Note: the PDK is modified. The flow below ran on IHP SG13G2 with a modified .lib file, in which the cells' delays, pin capacitances and power were randomly rescaled. The results are therefore not those of the original IHP SG13G2. The other PDK files (.lef, .gds, wire RC) are unchanged.

## src/rtl/cmp_rr_sched_if.sv

```systemverilog
// Handshake and comparator-side bundle for cmp_rr_sched.
// The slave modport is the scheduler; the master modport is the clients plus the comparator.
interface cmp_rr_sched_if #(
  parameter int N_REQ = 4,
  parameter int ID_W  = 2,
  parameter int W     = 4
);
  logic [N_REQ-1:0]   req;
  logic [N_REQ*W-1:0] a_in;
  logic [N_REQ*W-1:0] b_in;
  logic [N_REQ-1:0]   ack;
  logic [W-1:0]       cmp_a;
  logic [W-1:0]       cmp_b;
  logic               cmp_c;
  logic               done;
  logic [ID_W-1:0]    done_id;
  logic               result;
  logic               busy;

  modport slave (
    input  req, a_in, b_in, cmp_c,
    output ack, cmp_a, cmp_b, done, done_id, result, busy
  );

  modport master (
    output req, a_in, b_in, cmp_c,
    input  ack, cmp_a, cmp_b, done, done_id, result, busy
  );
endinterface

```

## src/rtl/cmp_rr_sched.sv

```systemverilog
// Round-robin scheduler sharing one comparator among N_REQ requesters.
// One operation at a time: grant, drive operands, wait CMP_LAT edges, return the tagged bit.
module cmp_rr_sched #(
  parameter int N_REQ   = 4,
  parameter int ID_W    = 2,
  parameter int W       = 4,
  parameter int CMP_LAT = 2
) (
  input  logic           clk,
  input  logic           reset,
  cmp_rr_sched_if.slave  bus
);

  localparam int CNT_W = $clog2(CMP_LAT + 1);

  typedef enum logic {
    IDLE = 1'b0,
    WAIT = 1'b1
  } state_t;

  state_t           state;
  logic [ID_W-1:0]  rr_ptr;
  logic [CNT_W-1:0] cnt;

  logic             gnt_found;
  logic [ID_W-1:0]  gnt_id;
  logic [ID_W-1:0]  idx;
  logic [W-1:0]     sel_a;
  logic [W-1:0]     sel_b;

  // Search starts just after the last grant; N_REQ is a power of two so ID_W math wraps.
  always_comb begin
    gnt_found = 1'b0;
    gnt_id    = '0;
    idx       = '0;
    sel_a     = '0;
    sel_b     = '0;
    for (int unsigned k = 1; k <= N_REQ; k++) begin
      idx = rr_ptr + ID_W'(k);
      if (!gnt_found && bus.req[idx]) begin
        gnt_found = 1'b1;
        gnt_id    = idx;
      end
    end
    for (int unsigned k = 0; k < N_REQ; k++) begin
      if (gnt_id == ID_W'(k)) begin
        sel_a = bus.a_in[k*W +: W];
        sel_b = bus.b_in[k*W +: W];
      end
    end
  end

  always_ff @(posedge clk or negedge reset) begin
    if (!reset) begin
      state       <= IDLE;
      rr_ptr      <= ID_W'(N_REQ - 1);
      cnt         <= '0;
      bus.ack     <= '0;
      bus.cmp_a   <= '0;
      bus.cmp_b   <= '0;
      bus.done    <= 1'b0;
      bus.done_id <= '0;
      bus.result  <= 1'b0;
      bus.busy    <= 1'b0;
    end else begin
      bus.ack  <= '0;
      bus.done <= 1'b0;
      case (state)
        IDLE: begin
          if (gnt_found) begin
            bus.ack   <= N_REQ'(1) << gnt_id;
            bus.cmp_a <= sel_a;
            bus.cmp_b <= sel_b;
            rr_ptr    <= gnt_id;
            cnt       <= CNT_W'(CMP_LAT);
            bus.busy  <= 1'b1;
            state     <= WAIT;
          end
        end
        WAIT: begin
          cnt <= cnt - 1'b1;
          // rr_ptr still holds the id of the outstanding operation.
          if (cnt == CNT_W'(1)) begin
            bus.result  <= bus.cmp_c;
            bus.done_id <= rr_ptr;
            bus.done    <= 1'b1;
            bus.busy    <= 1'b0;
            state       <= IDLE;
          end
        end
        default: state <= IDLE;
      endcase
    end
  end

endmodule

```

## src/flat_wrapper.sv

```systemverilog
// flat-port wrapper written by rule: the top's interface ports become plain ports
module cmp_rr_sched_flat 
#(
  parameter int N_REQ   = 4,
  parameter int ID_W    = 2,
  parameter int W       = 4,
  parameter int CMP_LAT = 2
)
  (clk, reset, bus_req, bus_a_in, bus_b_in, bus_cmp_c, bus_ack, bus_cmp_a, bus_cmp_b, bus_done, bus_done_id, bus_result, bus_busy);
  cmp_rr_sched_if #(.N_REQ(N_REQ), .ID_W(ID_W), .W(W)) bus_i ();
  input  logic clk;
  input  logic reset;
  input wire logic [$bits(bus_i.req)-1:0] bus_req;
  input wire logic [$bits(bus_i.a_in)-1:0] bus_a_in;
  input wire logic [$bits(bus_i.b_in)-1:0] bus_b_in;
  input wire logic [$bits(bus_i.cmp_c)-1:0] bus_cmp_c;
  output wire logic [$bits(bus_i.ack)-1:0] bus_ack;
  output wire logic [$bits(bus_i.cmp_a)-1:0] bus_cmp_a;
  output wire logic [$bits(bus_i.cmp_b)-1:0] bus_cmp_b;
  output wire logic [$bits(bus_i.done)-1:0] bus_done;
  output wire logic [$bits(bus_i.done_id)-1:0] bus_done_id;
  output wire logic [$bits(bus_i.result)-1:0] bus_result;
  output wire logic [$bits(bus_i.busy)-1:0] bus_busy;
  assign bus_i.req = bus_req;
  assign bus_i.a_in = bus_a_in;
  assign bus_i.b_in = bus_b_in;
  assign bus_i.cmp_c = bus_cmp_c;
  assign bus_ack = bus_i.ack;
  assign bus_cmp_a = bus_i.cmp_a;
  assign bus_cmp_b = bus_i.cmp_b;
  assign bus_done = bus_i.done;
  assign bus_done_id = bus_i.done_id;
  assign bus_result = bus_i.result;
  assign bus_busy = bus_i.busy;
  cmp_rr_sched #(.N_REQ(N_REQ), .ID_W(ID_W), .W(W), .CMP_LAT(CMP_LAT)) u_core (.clk(clk), .reset(reset), .bus(bus_i));
endmodule
```

## config.mk

```make
export PLATFORM = ihp-sg13g2
export DESIGN_NAME = cmp_rr_sched_flat
export DESIGN_NICKNAME = d
export VERILOG_FILES = /design/src/rtl/cmp_rr_sched_if.sv /design/src/rtl/cmp_rr_sched.sv /design/src/flat_wrapper.sv
export SDC_FILE = /design/constraint.sdc
export NUM_CORES = 1
export LEC_CHECK = 0
export BUFFER_PORTS_ARGS = -buffer_cell sg13g2_buf_2
export CAP_MARGIN = 30
export CORE_UTILIZATION = 40
export CTS_CLUSTER_DIAMETER = 60
export DETAILED_ROUTE_END_ITERATION = 12
export LIB_FILES = /design/modified/sg13g2_stdcell_typ_1p20V_25C.lib
export PLACE_DENSITY = 0.65
export SYNTH_ARGS = -nofsm -noshare
export SYNTH_HDL_FRONTEND = slang
export SYNTH_SLANG_ARGS = --single-unit
```

## constraint.sdc

```tcl
create_clock -name clk -period 2.01 [get_ports clk]
set_input_delay 0.3015 -clock clk [delete_from_list [all_inputs] [get_ports clk]]
set_output_delay 0.3015 -clock clk [all_outputs]
set_load 0.005 [all_outputs]
```

## ihp-sg13g2_excerpts/config.mk

```make
# Excerpt of ihp-sg13g2/config.mk
# A value set with ?= is a default, which the design's own settings replace.
export DONT_USE_CELLS += \
sg13g2_lgcp_1 \
sg13g2_sighold \
sg13g2_slgcp_1 \
sg13g2_dfrbp_2
export IO_PLACER_V ?= Metal2
export IO_PLACER_H ?= Metal3
export CORE_MARGIN ?= 17.5
export PLACE_DENSITY ?= 0.65
export MIN_ROUTING_LAYER    ?= Metal2
export MAX_ROUTING_LAYER    ?= Metal5
```

## ihp-sg13g2_excerpts/tech.lef

```lef
# Excerpt of ihp-sg13g2/lef/sg13g2_tech.lef
LAYER Metal1
  TYPE ROUTING ;
  DIRECTION HORIZONTAL ;
  PITCH 0.42 ;
  WIDTH 0.16 ;
END Metal1
LAYER Metal2
  TYPE ROUTING ;
  DIRECTION VERTICAL ;
  PITCH 0.48 ;
  WIDTH 0.20 ;
END Metal2
LAYER Metal3
  TYPE ROUTING ;
  DIRECTION HORIZONTAL ;
  PITCH 0.42 ;
  WIDTH 0.20 ;
END Metal3
LAYER Metal4
  TYPE ROUTING ;
  DIRECTION VERTICAL ;
  PITCH 0.48 ;
  WIDTH 0.20 ;
END Metal4
LAYER Metal5
  TYPE ROUTING ;
  DIRECTION HORIZONTAL ;
  PITCH 0.42 ;
  WIDTH 0.20 ;
END Metal5
# Excerpt of ihp-sg13g2/lef/sg13g2_stdcell.lef
SITE CoreSite
  CLASS CORE ;
  SIZE 0.48 BY 3.78 ;
END CoreSite
```

## ihp-sg13g2_excerpts/setRC.tcl

```tcl
# Excerpt of ihp-sg13g2/setRC.tcl
# kohm/um and pF/um, for estimates until the routed wires are extracted.
set_layer_rc -layer Metal2 -resistance 2.53519E-03 -capacitance 1.69121E-04
set_layer_rc -layer Metal3 -resistance 1.54329E-03 -capacitance 1.82832E-04
set_layer_rc -layer Metal4 -resistance 6.31424E-04 -capacitance 1.66454E-04
set_layer_rc -layer Metal5 -resistance 6.84051E-04 -capacitance 8.57431E-05
set_wire_rc -signal -resistance 2.07259E-03 -capacitance 1.73072E-04
set_wire_rc -clock -resistance 2.48603E-03 -capacitance 1.44812E-04
```

## ihp-sg13g2_excerpts/modified/cells.lib

```liberty
/* Modified .lib (not the original IHP SG13G2 values) */
/* An excerpt, not the whole library; the values are the modified ones that the flow read. Cells:
   for some kinds of gate, the type with the most instances after synthesis. It also covers part of
   the worst setup path after layout. Some of that path's arcs have their delay table, with only the
   index points near the path's slews and loads. Where several tables fit an arc's edges, the
   slowest sets its delay; tables that set no delay on this path are left out. The other tables are
   samples, cut to their first index points. Everything else is left out. */
/* /design/modified/sg13g2_stdcell_typ_1p20V_25C.lib (modified) */
library (sg13g2_stdcell_typ_1p20V_25C) {
  delay_model : table_lookup;
  capacitive_load_unit (1,pf);
  leakage_power_unit : "1pW";
  time_unit : "1ns";
  voltage_unit : "1V";
  nom_voltage : 1.2;
  power_lut_template (POWER_7x7ds1) {
    variable_1 : input_transition_time;
    variable_2 : total_output_net_capacitance;
  }
  lu_table_template (TIMING_DELAY_7x7ds1) {
    variable_1 : input_net_transition;
    variable_2 : total_output_net_capacitance;
  }
  power_lut_template (passive_POWER_7x1ds1) {
    variable_1 : input_transition_time;
  }
  cell (sg13g2_a221oi_1) {
    area : 14.5152;
    cell_leakage_power : 161.013;
    pin (Y) {
      direction : "output";
      function : "!((A1*A2)+(B1*B2)+C1)";
      timing () {
        related_pin : "A2";
        timing_sense : negative_unate;
        timing_type : combinational;
        when : "(A1 * B1 * !B2 * !C1)";
        cell_rise (TIMING_DELAY_7x7ds1) {
          index_1 ("0.0186, 0.0966");
          index_2 ("0.001, 0.0234");
          values ( \
            "0.144718, 0.3883", \
            "0.181643, 0.42676" \
          );
        }
      }
      internal_power () {
        related_pin : "C1";
        rise_power (POWER_7x7ds1) {
          index_1 ("0.0186, 0.0966, 0.174");
          index_2 ("0.001, 0.0234, 0.039");
          values ( \
            "0.00580493, 0.00629164, 0.00629326", \
            "0.00558175, 0.00591939, 0.00597326", \
            "0.0057914, 0.0059271, 0.00588057" \
          );
        }
      }
    }
    pin (A1) {
      direction : "input";
      capacitance : 0.00255123;
    }
    pin (A2) {
      direction : "input";
      capacitance : 0.00258212;
    }
    pin (B1) {
      direction : "input";
      capacitance : 0.0025151;
    }
    pin (B2) {
      direction : "input";
      capacitance : 0.00259771;
    }
    pin (C1) {
      direction : "input";
      capacitance : 0.00245607;
    }
  }
  cell (sg13g2_a22oi_1) {
    area : 10.8486;
    pin (Y) {
      direction : "output";
      function : "!((A1*A2)+(B1*B2))";
      timing () {
        related_pin : "B1";
        timing_sense : negative_unate;
        timing_type : combinational;
        when : "(A1 * !A2)";
        cell_rise (TIMING_DELAY_7x7ds1) {
          index_1 ("0.0186, 0.0966");
          index_2 ("0.001, 0.0234, 0.039");
          values ( \
            "0.0695549, 0.230928, 0.340973", \
            "0.106864, 0.274777, 0.385163" \
          );
        }
      }
    }
    pin (A1) {
      direction : "input";
      capacitance : 0.0026691;
    }
    pin (A2) {
      direction : "input";
      capacitance : 0.00266229;
    }
    pin (B1) {
      direction : "input";
      capacitance : 0.00261257;
    }
    pin (B2) {
      direction : "input";
      capacitance : 0.00259324;
    }
  }
  cell (sg13g2_and3_1) {
    area : 12.7008;
    cell_leakage_power : 155.462;
    pin (X) {
      direction : "output";
      function : "(A*B*C)";
      timing () {
        related_pin : "A";
        timing_sense : positive_unate;
        timing_type : combinational;
        cell_rise (TIMING_DELAY_7x7ds1) {
          index_1 ("0.0186, 0.0966");
          index_2 ("0.001, 0.0234");
          values ( \
            "0.110577, 0.203575", \
            "0.149691, 0.243316" \
          );
        }
      }
    }
    pin (A) {
      direction : "input";
      capacitance : 0.00291608;
    }
    pin (B) {
      direction : "input";
      capacitance : 0.00289157;
    }
    pin (C) {
      direction : "input";
      capacitance : 0.00290085;
    }
  }
  cell (sg13g2_buf_1) {
    area : 7.2576;
    pin (X) {
      direction : "output";
      function : "A";
      timing () {
        related_pin : "A";
        timing_sense : positive_unate;
        timing_type : combinational;
        cell_fall (TIMING_DELAY_7x7ds1) {
          index_1 ("0.0966, 0.174, 0.3294");
          index_2 ("0.0234, 0.039");
          values ( \
            "0.162035, 0.201877", \
            "0.186349, 0.226315", \
            "0.221831, 0.261689" \
          );
        }
      }
    }
    pin (A) {
      direction : "input";
      capacitance : 0.00208232;
    }
  }
  cell (sg13g2_buf_2) {
    area : 9.072;
    cell_leakage_power : 221.485;
    pin (X) {
      direction : "output";
      function : "A";
    }
    pin (A) {
      direction : "input";
      capacitance : 0.00240972;
    }
  }
  cell (sg13g2_dfrbpq_1) {
    area : 48.9888;
    cell_leakage_power : 684.091;
    pin (Q) {
      direction : "output";
      function : "IQ";
      timing () {
        related_pin : "CLK";
        timing_sense : non_unate;
        timing_type : rising_edge;
        cell_rise (TIMING_DELAY_7x7ds1) {
          index_1 ("0.0186, 0.0966, 0.174");
          index_2 ("0.0234, 0.039");
          values ( \
            "0.310178, 0.370821", \
            "0.363583, 0.424388", \
            "0.39935, 0.460139" \
          );
        }
      }
    }
    pin (CLK) {
      direction : "input";
      capacitance : 0.00315744;
      internal_power () {
        rise_power (passive_POWER_7x1ds1) {
          index_1 ("0.0186, 0.0966, 0.174");
          values ( \
            "0.0194424, 0.0187625, 0.0188089" \
          );
        }
      }
    }
    pin (D) {
      direction : "input";
      capacitance : 0.00161837;
    }
    pin (RESET_B) {
      direction : "input";
      capacitance : 0.00579879;
    }
    ff (IQ,IQN) {
      clear : "RESET_B'";
      clocked_on : "CLK";
      next_state : "D";
    }
  }
  cell (sg13g2_inv_1) {
    area : 5.4432;
    cell_leakage_power : 73.0837;
    pin (Y) {
      direction : "output";
      function : "!(A)";
      timing () {
        related_pin : "A";
        timing_sense : negative_unate;
        timing_type : combinational;
        cell_rise (TIMING_DELAY_7x7ds1) {
          index_1 ("0.0186, 0.0966, 0.174");
          index_2 ("0.001, 0.0234, 0.039");
          values ( \
            "0.0337261, 0.139231, 0.210145", \
            "0.0653268, 0.208902, 0.282641", \
            "0.0811133, 0.264089, 0.346429" \
          );
        }
      }
    }
    pin (A) {
      direction : "input";
      capacitance : 0.00275275;
    }
  }
  cell (sg13g2_mux2_1) {
    area : 18.144;
    cell_leakage_power : 246.339;
    pin (X) {
      direction : "output";
      function : "(!S*A0)+(S*A1)";
      timing () {
        related_pin : "S";
        timing_sense : positive_unate;
        timing_type : combinational;
        when : "(!A0 * A1)";
        cell_fall (TIMING_DELAY_7x7ds1) {
          index_1 ("0.0186, 0.0966, 0.174, 0.3294, 0.6408");
          index_2 ("0.001, 0.0234");
          values ( \
            "0.162347, 0.261155", \
            "0.20808, 0.30723", \
            "0.241032, 0.342199", \
            "0.291632, 0.397871", \
            "0.36344, 0.479473" \
          );
        }
      }
      timing () {
        related_pin : "S";
        timing_sense : negative_unate;
        timing_type : combinational;
        when : "(A0 * !A1)";
        cell_fall (TIMING_DELAY_7x7ds1) {
          index_1 ("0.0966, 0.174, 0.3294, 0.6408");
          index_2 ("0.001, 0.0234");
          values ( \
            "0.257988, 0.356995", \
            "0.289899, 0.38873", \
            "0.335673, 0.434644", \
            "0.402626, 0.501633" \
          );
        }
      }
      internal_power () {
        related_pin : "S";
        rise_power (POWER_7x7ds1) {
          index_1 ("0.0186, 0.0966, 0.174");
          index_2 ("0.001, 0.0234");
          values ( \
            "0.0125259, 0.0130512", \
            "0.0123999, 0.0128985", \
            "0.0123568, 0.0127577" \
          );
        }
      }
    }
    pin (A0) {
      direction : "input";
      capacitance : 0.00339227;
    }
    pin (A1) {
      direction : "input";
      capacitance : 0.00351922;
    }
    pin (S) {
      direction : "input";
      capacitance : 0.00616138;
    }
  }
  cell (sg13g2_nand2_1) {
    area : 7.2576;
    cell_leakage_power : 90.9951;
    pin (Y) {
      direction : "output";
      function : "!(A*B)";
      timing () {
        related_pin : "A";
        timing_sense : negative_unate;
        timing_type : combinational;
        cell_rise (TIMING_DELAY_7x7ds1) {
          index_1 ("0.0186, 0.0966, 0.174");
          index_2 ("0.001, 0.0234, 0.039");
          values ( \
            "0.0256713, 0.0981521, 0.147008", \
            "0.0493873, 0.14635, 0.196949", \
            "0.0612226, 0.184538, 0.24118" \
          );
        }
      }
    }
    pin (A) {
      direction : "input";
      capacitance : 0.00300137;
    }
    pin (B) {
      direction : "input";
      capacitance : 0.00309724;
    }
  }
  cell (sg13g2_nor2_1) {
    area : 7.2576;
    cell_leakage_power : 171.652;
    pin (Y) {
      direction : "output";
      function : "!(A+B)";
      timing () {
        related_pin : "A";
        timing_sense : negative_unate;
        timing_type : combinational;
        cell_rise (TIMING_DELAY_7x7ds1) {
          index_1 ("0.0186, 0.0966, 0.174");
          index_2 ("0.001, 0.0234, 0.039");
          values ( \
            "0.0440453, 0.181563, 0.275831", \
            "0.0688911, 0.214242, 0.308827", \
            "0.0823914, 0.242756, 0.338547" \
          );
        }
      }
    }
    pin (A) {
      direction : "input";
      capacitance : 0.00246295;
    }
    pin (B) {
      direction : "input";
      capacitance : 0.00236444;
    }
  }
  cell (sg13g2_o21ai_1) {
    area : 9.072;
    cell_leakage_power : 145.636;
    pin (Y) {
      direction : "output";
      function : "!((A1+A2)*B1)";
      timing () {
        related_pin : "B1";
        timing_sense : negative_unate;
        timing_type : combinational;
        when : "(!A1 * A2)";
        cell_fall (TIMING_DELAY_7x7ds1) {
          index_1 ("0.0966, 0.174");
          index_2 ("0.0234, 0.039");
          values ( \
            "0.178097, 0.248547", \
            "0.214551, 0.289779" \
          );
        }
      }
    }
    pin (A1) {
      direction : "input";
      capacitance : 0.00340527;
    }
    pin (A2) {
      direction : "input";
      capacitance : 0.00337401;
    }
    pin (B1) {
      direction : "input";
      capacitance : 0.00324173;
    }
  }
  cell (sg13g2_or4_1) {
    area : 14.5152;
    cell_leakage_power : 228.361;
    pin (X) {
      direction : "output";
      function : "(A+B+C+D)";
      timing () {
        related_pin : "A";
        timing_sense : positive_unate;
        timing_type : combinational;
        cell_rise (TIMING_DELAY_7x7ds1) {
          index_1 ("0.0186, 0.0966, 0.174");
          index_2 ("0.001, 0.0234, 0.039");
          values ( \
            "0.109431, 0.222249, 0.293829", \
            "0.179221, 0.291791, 0.363395", \
            "0.227446, 0.342018, 0.413361" \
          );
        }
      }
    }
    pin (A) {
      direction : "input";
      capacitance : 0.00307954;
    }
    pin (B) {
      direction : "input";
      capacitance : 0.00297161;
    }
    pin (C) {
      direction : "input";
      capacitance : 0.00293262;
    }
    pin (D) {
      direction : "input";
      capacitance : 0.00283493;
    }
  }
  cell (sg13g2_xor2_1) {
    area : 14.5152;
    cell_leakage_power : 277.226;
    pin (X) {
      direction : "output";
      function : "(A^B)";
      timing () {
        related_pin : "A";
        timing_sense : non_unate;
        timing_type : combinational;
        cell_rise (TIMING_DELAY_7x7ds1) {
          index_1 ("0.0186, 0.0966, 0.174");
          index_2 ("0.001, 0.0234, 0.039");
          values ( \
            "0.0622498, 0.202107, 0.297895", \
            "0.09258, 0.237193, 0.333293", \
            "0.111141, 0.266728, 0.363632" \
          );
        }
      }
    }
    pin (A) {
      direction : "input";
      capacitance : 0.00660706;
    }
    pin (B) {
      direction : "input";
      capacitance : 0.00590595;
    }
  }
}
```

Results with the modified .lib:
# Use of the excerpt's cells after synthesis
[synth_cells_by_type] lib_cell="dfrbpq_1" n=22 area_um2=1077.8
[synth_cells_by_type] lib_cell="inv_1" n=20 area_um2=108.9
[synth_cells_by_type] lib_cell="a221oi_1" n=16 area_um2=232.2
[synth_cells_by_type] lib_cell="nand2_1" n=12 area_um2=87.1
[synth_cells_by_type] lib_cell="nor2_1" n=11 area_um2=79.8
[synth_cells_by_type] lib_cell="mux2_1" n=8 area_um2=145.2
[synth_cells_by_type] lib_cell="o21ai_1" n=5 area_um2=45.4
[synth_cells_by_type] lib_cell="buf_2" n=4 area_um2=36.3
[synth_cells_by_type] lib_cell="and3_1" n=3 area_um2=38.1
[synth_cells_by_type] lib_cell="buf_1" n=3 area_um2=21.8
[synth_cells_by_type] lib_cell="or4_1" n=1 area_um2=14.5
[synth_cells_by_type] lib_cell="xor2_1" n=1 area_um2=14.5
[synth_cells_by_type] lib_cell="a22oi_1" n=1 area_um2=10.8
[synth_cells_by_type] lib_cell="types not in the excerpt (13)" n=28 area_um2=344.7
[synth_cells_by_type] lib_cell="total" n=135 area_um2=2257.1

# Cell delays on the worst setup path of the routed design
# Extracted parasitics: loads include the wires, and delays are computed at the effective capacitance, not at the whole load.
[layout_path_start] kind="reg-to-reg" launch_clk_at_ns=0.2165
[layout_path_arcs] lib_cell="dfrbpq_1" pins="CLK to Q" edge_in_out="rise to rise" wire_delay_in_ns=0.0000 in_slew_ns=0.0515 fanout=6 load_pF=0.0301 cell_delay_ns=0.3585
[layout_path_arcs] lib_cell="mux2_1" pins="S to X" edge_in_out="rise to fall" wire_delay_in_ns=0.0005 in_slew_ns=0.1787 fanout=2 load_pF=0.0086 cell_delay_ns=0.3246
[layout_path_arcs] lib_cell="a22oi_1" pins="B1 to Y" edge_in_out="fall to rise" wire_delay_in_ns=0.0001 in_slew_ns=0.0746 fanout=1 load_pF=0.0043 cell_delay_ns=0.1206
[layout_path_arcs] lib_cell="o21ai_1" pins="B1 to Y" edge_in_out="rise to fall" wire_delay_in_ns=0.0000 in_slew_ns=0.1063 fanout=6 load_pF=0.0284 cell_delay_ns=0.2052
[layout_path_arcs] lib_cell="buf_1" pins="A to X" edge_in_out="fall to fall" wire_delay_in_ns=0.0003 in_slew_ns=0.1920 fanout=6 load_pF=0.0330 cell_delay_ns=0.2146
[layout_path_arcs] lib_cell="mux2_1" pins="S to X" edge_in_out="fall to fall" wire_delay_in_ns=0.0005 in_slew_ns=0.1242 fanout=1 load_pF=0.0060 cell_delay_ns=0.2419
[layout_path_arcs] lib_cell="a221oi_1" pins="A2 to Y" edge_in_out="fall to rise" wire_delay_in_ns=0.0001 in_slew_ns=0.0635 fanout=1 load_pF=0.0048 cell_delay_ns=0.2078
[layout_capture] arrival_time_ns=1.8912 required_ns=2.0102 slack_ns=0.1190

Results with the modified .lib:
==> results.sh <==
export IMPL_fin_crit_sh_pct=94.1
export IMPL_pre_cts_ws_ns=0.0736
export IMPL_synth_ff_latch_count=22
export IMPL_hold_violations=0
export IMPL_cp_max_fo=6
export IMPL_fin_ws_ns=0.119
export IMPL_cp_end_kind="register"
export IMPL_slowest_stage="dfrbpq_1"
export IMPL_clkPwrFrac_pct=12.8
export IMPL_syn_area_um2=2260
export IMPL_wire_per_inst_um=25.3
export IMPL_power_switching_mw=0.469
export IMPL_drt_vias_per_instance=5.84
export IMPL_path_cells="mux2_1 > a22oi_1 > o21ai_1 > buf_1 > mux2_1 > a221oi_1"
export IMPL_start_kind="register"
export IMPL_diodes=0
export IMPL_syn_nets=174
export IMPL_crit_family="multiplexers"
export IMPL_cts_tree="done"
export IMPL_clk_pin_slew_ns=0.05
export IMPL_worst_pin_slew_ns=0.355
export IMPL_wirelength_metal2_um=2940
export IMPL_path_class="reg -> reg"
export IMPL_h_tree_depth=2
export IMPL_setup_viol=0
export IMPL_die_h_um=110
export IMPL_ios=56
export IMPL_cts_hold_buf=0
export IMPL_netlist_instances=135
export IMPL_nets=243
export IMPL_initial_core_util_pct=42.2
export IMPL_first_pass_iters=4
export IMPL_yosys_area_top_type="dfrbpq_1"
export IMPL_p_sw_share_pct=17.5
export IMPL_ir_drop_mv=8.37
export IMPL_drv_slew=0
export IMPL_grt_max_degree=9
export IMPL_wl_metal3_um=2060
export IMPL_max_cap_violations=0
export IMPL_drc=0
export IMPL_syn_area_per_cell_um2=16.7
export IMPL_fmax_mhz=529
export IMPL_drv_fanout=0
export IMPL_p_comb_share_pct=28.4
export IMPL_die_w_um=110
export IMPL_cp_slowest_stage_delay_ns=0.36
export IMPL_fin_tns_setup_ns=0
export IMPL_hpwl_um=4370
export IMPL_regToRegSetupSlack_ns=0.12
export IMPL_routed_wl_um=5170
export IMPL_min_path_type="in -> reg"
export IMPL_worst_clock_skew_ns=0.00267
export IMPL_synth_top_area_share_pct=47.7
export IMPL_required_ns=2.01
export IMPL_fin_crit_ns=1.89
export IMPL_clock_sinks=22
export IMPL_grt_overflow=0
export IMPL_area_delta_synth_final_pct=26.9
export IMPL_status="finished clean"
export IMPL_vias=1192
export IMPL_dr_wl_metal4_um=170
export IMPL_p_seq_share_pct=58.7
export IMPL_seq_area_frac_synth_pct=47.7
export IMPL_ant_nets=0
export IMPL_yosysUniqueCellTypes=26
export IMPL_antenna_found_initial=0
export IMPL_drtIter0Drc=65
export IMPL_rsz0062_at_grt="false"
export IMPL_p_int_mw=2.22
export IMPL_grt_pass1_wl_um=8120
export IMPL_root_buffer="buf_4"
export IMPL_grt_pass1_vias=1242
export IMPL_fin_util_pct=53.6
export IMPL_portBuffers=55
export IMPL_grtUsageTotal_pct=6.12
export IMPL_dieArea_um2=12100
export IMPL_cts_setup_buffers=0
export IMPL_gp_congestion=0.505
export IMPL_cts_path_max_buffers=2
export IMPL_p_leak_nw=304
export IMPL_core_um2=5340
export IMPL_clk_latency_ns=0.22
export IMPL_path_common_cell="mux2_1"
export IMPL_rows=19
export IMPL_relSlewSlack_pct=85.8
export IMPL_synth_area_leaders="dfrbpq_1 (48%), a221oi_1 (10%), mux2_1 (6.4%), inv_1 (4.8%), nand2_1 (3.9%)"
export IMPL_nWellTaps=0
export IMPL_path_buf_inv=1
export IMPL_layout_common_cells="buf_2 (56), dfrbpq_1 (22), inv_1 (20)"
export IMPL_power_density_nw_per_um2=939
export IMPL_drive_gt1_share_pct=32.4
export IMPL_worstPathArrival_ns=1.89
export IMPL_synth_warnings=1
export IMPL_final_common_cell="buf_2"
export IMPL_cts_made_buffers=5
-- registers in the layout, summed over array words and instances (netlist names) --
signal / cells
u_core.bus.ack: 4
u_core.bus.busy: 1
u_core.bus.cmp_a: 4
u_core.bus.cmp_b: 4
u_core.bus.done: 1
u_core.bus.done_id: 2
u_core.bus.result: 1
u_core.cnt: 2
u_core.rr_ptr: 2
u_core.state: 1
-- worst register-to-register path: stages, from the launching register on --
cell,delay (ns)
dfrbpq_1,0.36
mux2_1,0.33
a22oi_1,0.12
o21ai_1,0.21
buf_1,0.21
mux2_1,0.24
a221oi_1,0.21
-- layer usage --
metal / GRT usage [%] / vias to the layer above / part of all wire, %
Metal1: - / 639 / -
Metal2: 16.5 / 524 / 57
Metal3: 8.85 / 29 / 40
Metal4: 0.159 / 0 / 3.3
Metal5: 0 / - / 0
-- cell families (layout without fill, tap and decap cells) --
logic type | count (synthesis) | count (layout) | synth area share [%]
and+or+nand+nor | 43 | 43 | 16.9
AOI/OAI and AO/OA | 31 | 31 | 17.1
buffers and inverters | 28 | 97 | 9.41
DFF | 22 | 22 | 47.7
muxes | 10 | 10 | 8.20
xor gates and xnor gates | 1 | 1 | 0.643
-- timing repair --
item / in CTS / in global routing
setup endpoints to repair: 0 / 2
hold endpoints to repair: 0 / 0
gates resized for setup: 0 / 1
-- path summary, 6_finish.rpt --
kind                                       start  cells past startpoint               endpoint
setup / recovery                u_core.rr_ptr[1]                      6    u_core.bus.cmp_b[3]
hold / removal                       bus_b_in[6]                      3    u_core.bus.cmp_b[2]
setup reg to reg                u_core.rr_ptr[1]                      6    u_core.bus.cmp_b[3]
hold reg to reg            u_core.bus.done_id[1]                      2  u_core.bus.done_id[1]
max in group asynchronous                  reset                      2      u_core.bus.ack[1]
min in group asynchronous                  reset                      1  u_core.bus.done_id[0]
-- Yosys cell counts, drive strengths merged --
cell	instances
a21oi	6
nor4	2
a221oi	16
nor3	3
buf	8
nand2b	2
dfrbpq	22
nor2b	2
a21o	3
o21ai	5
a22oi	1
xor2	1
nand3b	2
inv	20
mux2	10
and3	3
and2	1
nand2	12
or4	1
nand3	3
nor2	11
and4	1
-- layout make-up --
cell class                      count  area (um2)
Sequential cell                    22        1080
Multi-Input combinational cell     85         967
Clock buffer                        7         102
Fill cell                         319        2480
Timing Repair Buffer               70         610
Inverter                           20         109
-- stage by stage --
stage	total power, mW	hold WS (ns)	instance area, um2	instances
floorplan	2.10	0.368	2260	135
global placement	2.34	0.375	2760	197
detailed placement	2.36	0.379	2760	197
CTS	2.70	0.286	2860	204
global route	2.81	0.276	2860	204
finish	2.69	0.293	2860	204
-- power groups by stage --
stage / sequential (mW) / combinational, mW / clock (mW)
after detailed placement: 1.60 / 0.766 / 0
after floorplan: 1.58 / 0.522 / 0
final: 1.58 / 0.765 / 0.345
after global routing: 1.60 / 0.837 / 0.370
after global placement: 1.59 / 0.751 / 0
after CTS: 1.58 / 0.769 / 0.352
No activity file was read; power rests on OpenSTA's default activity.
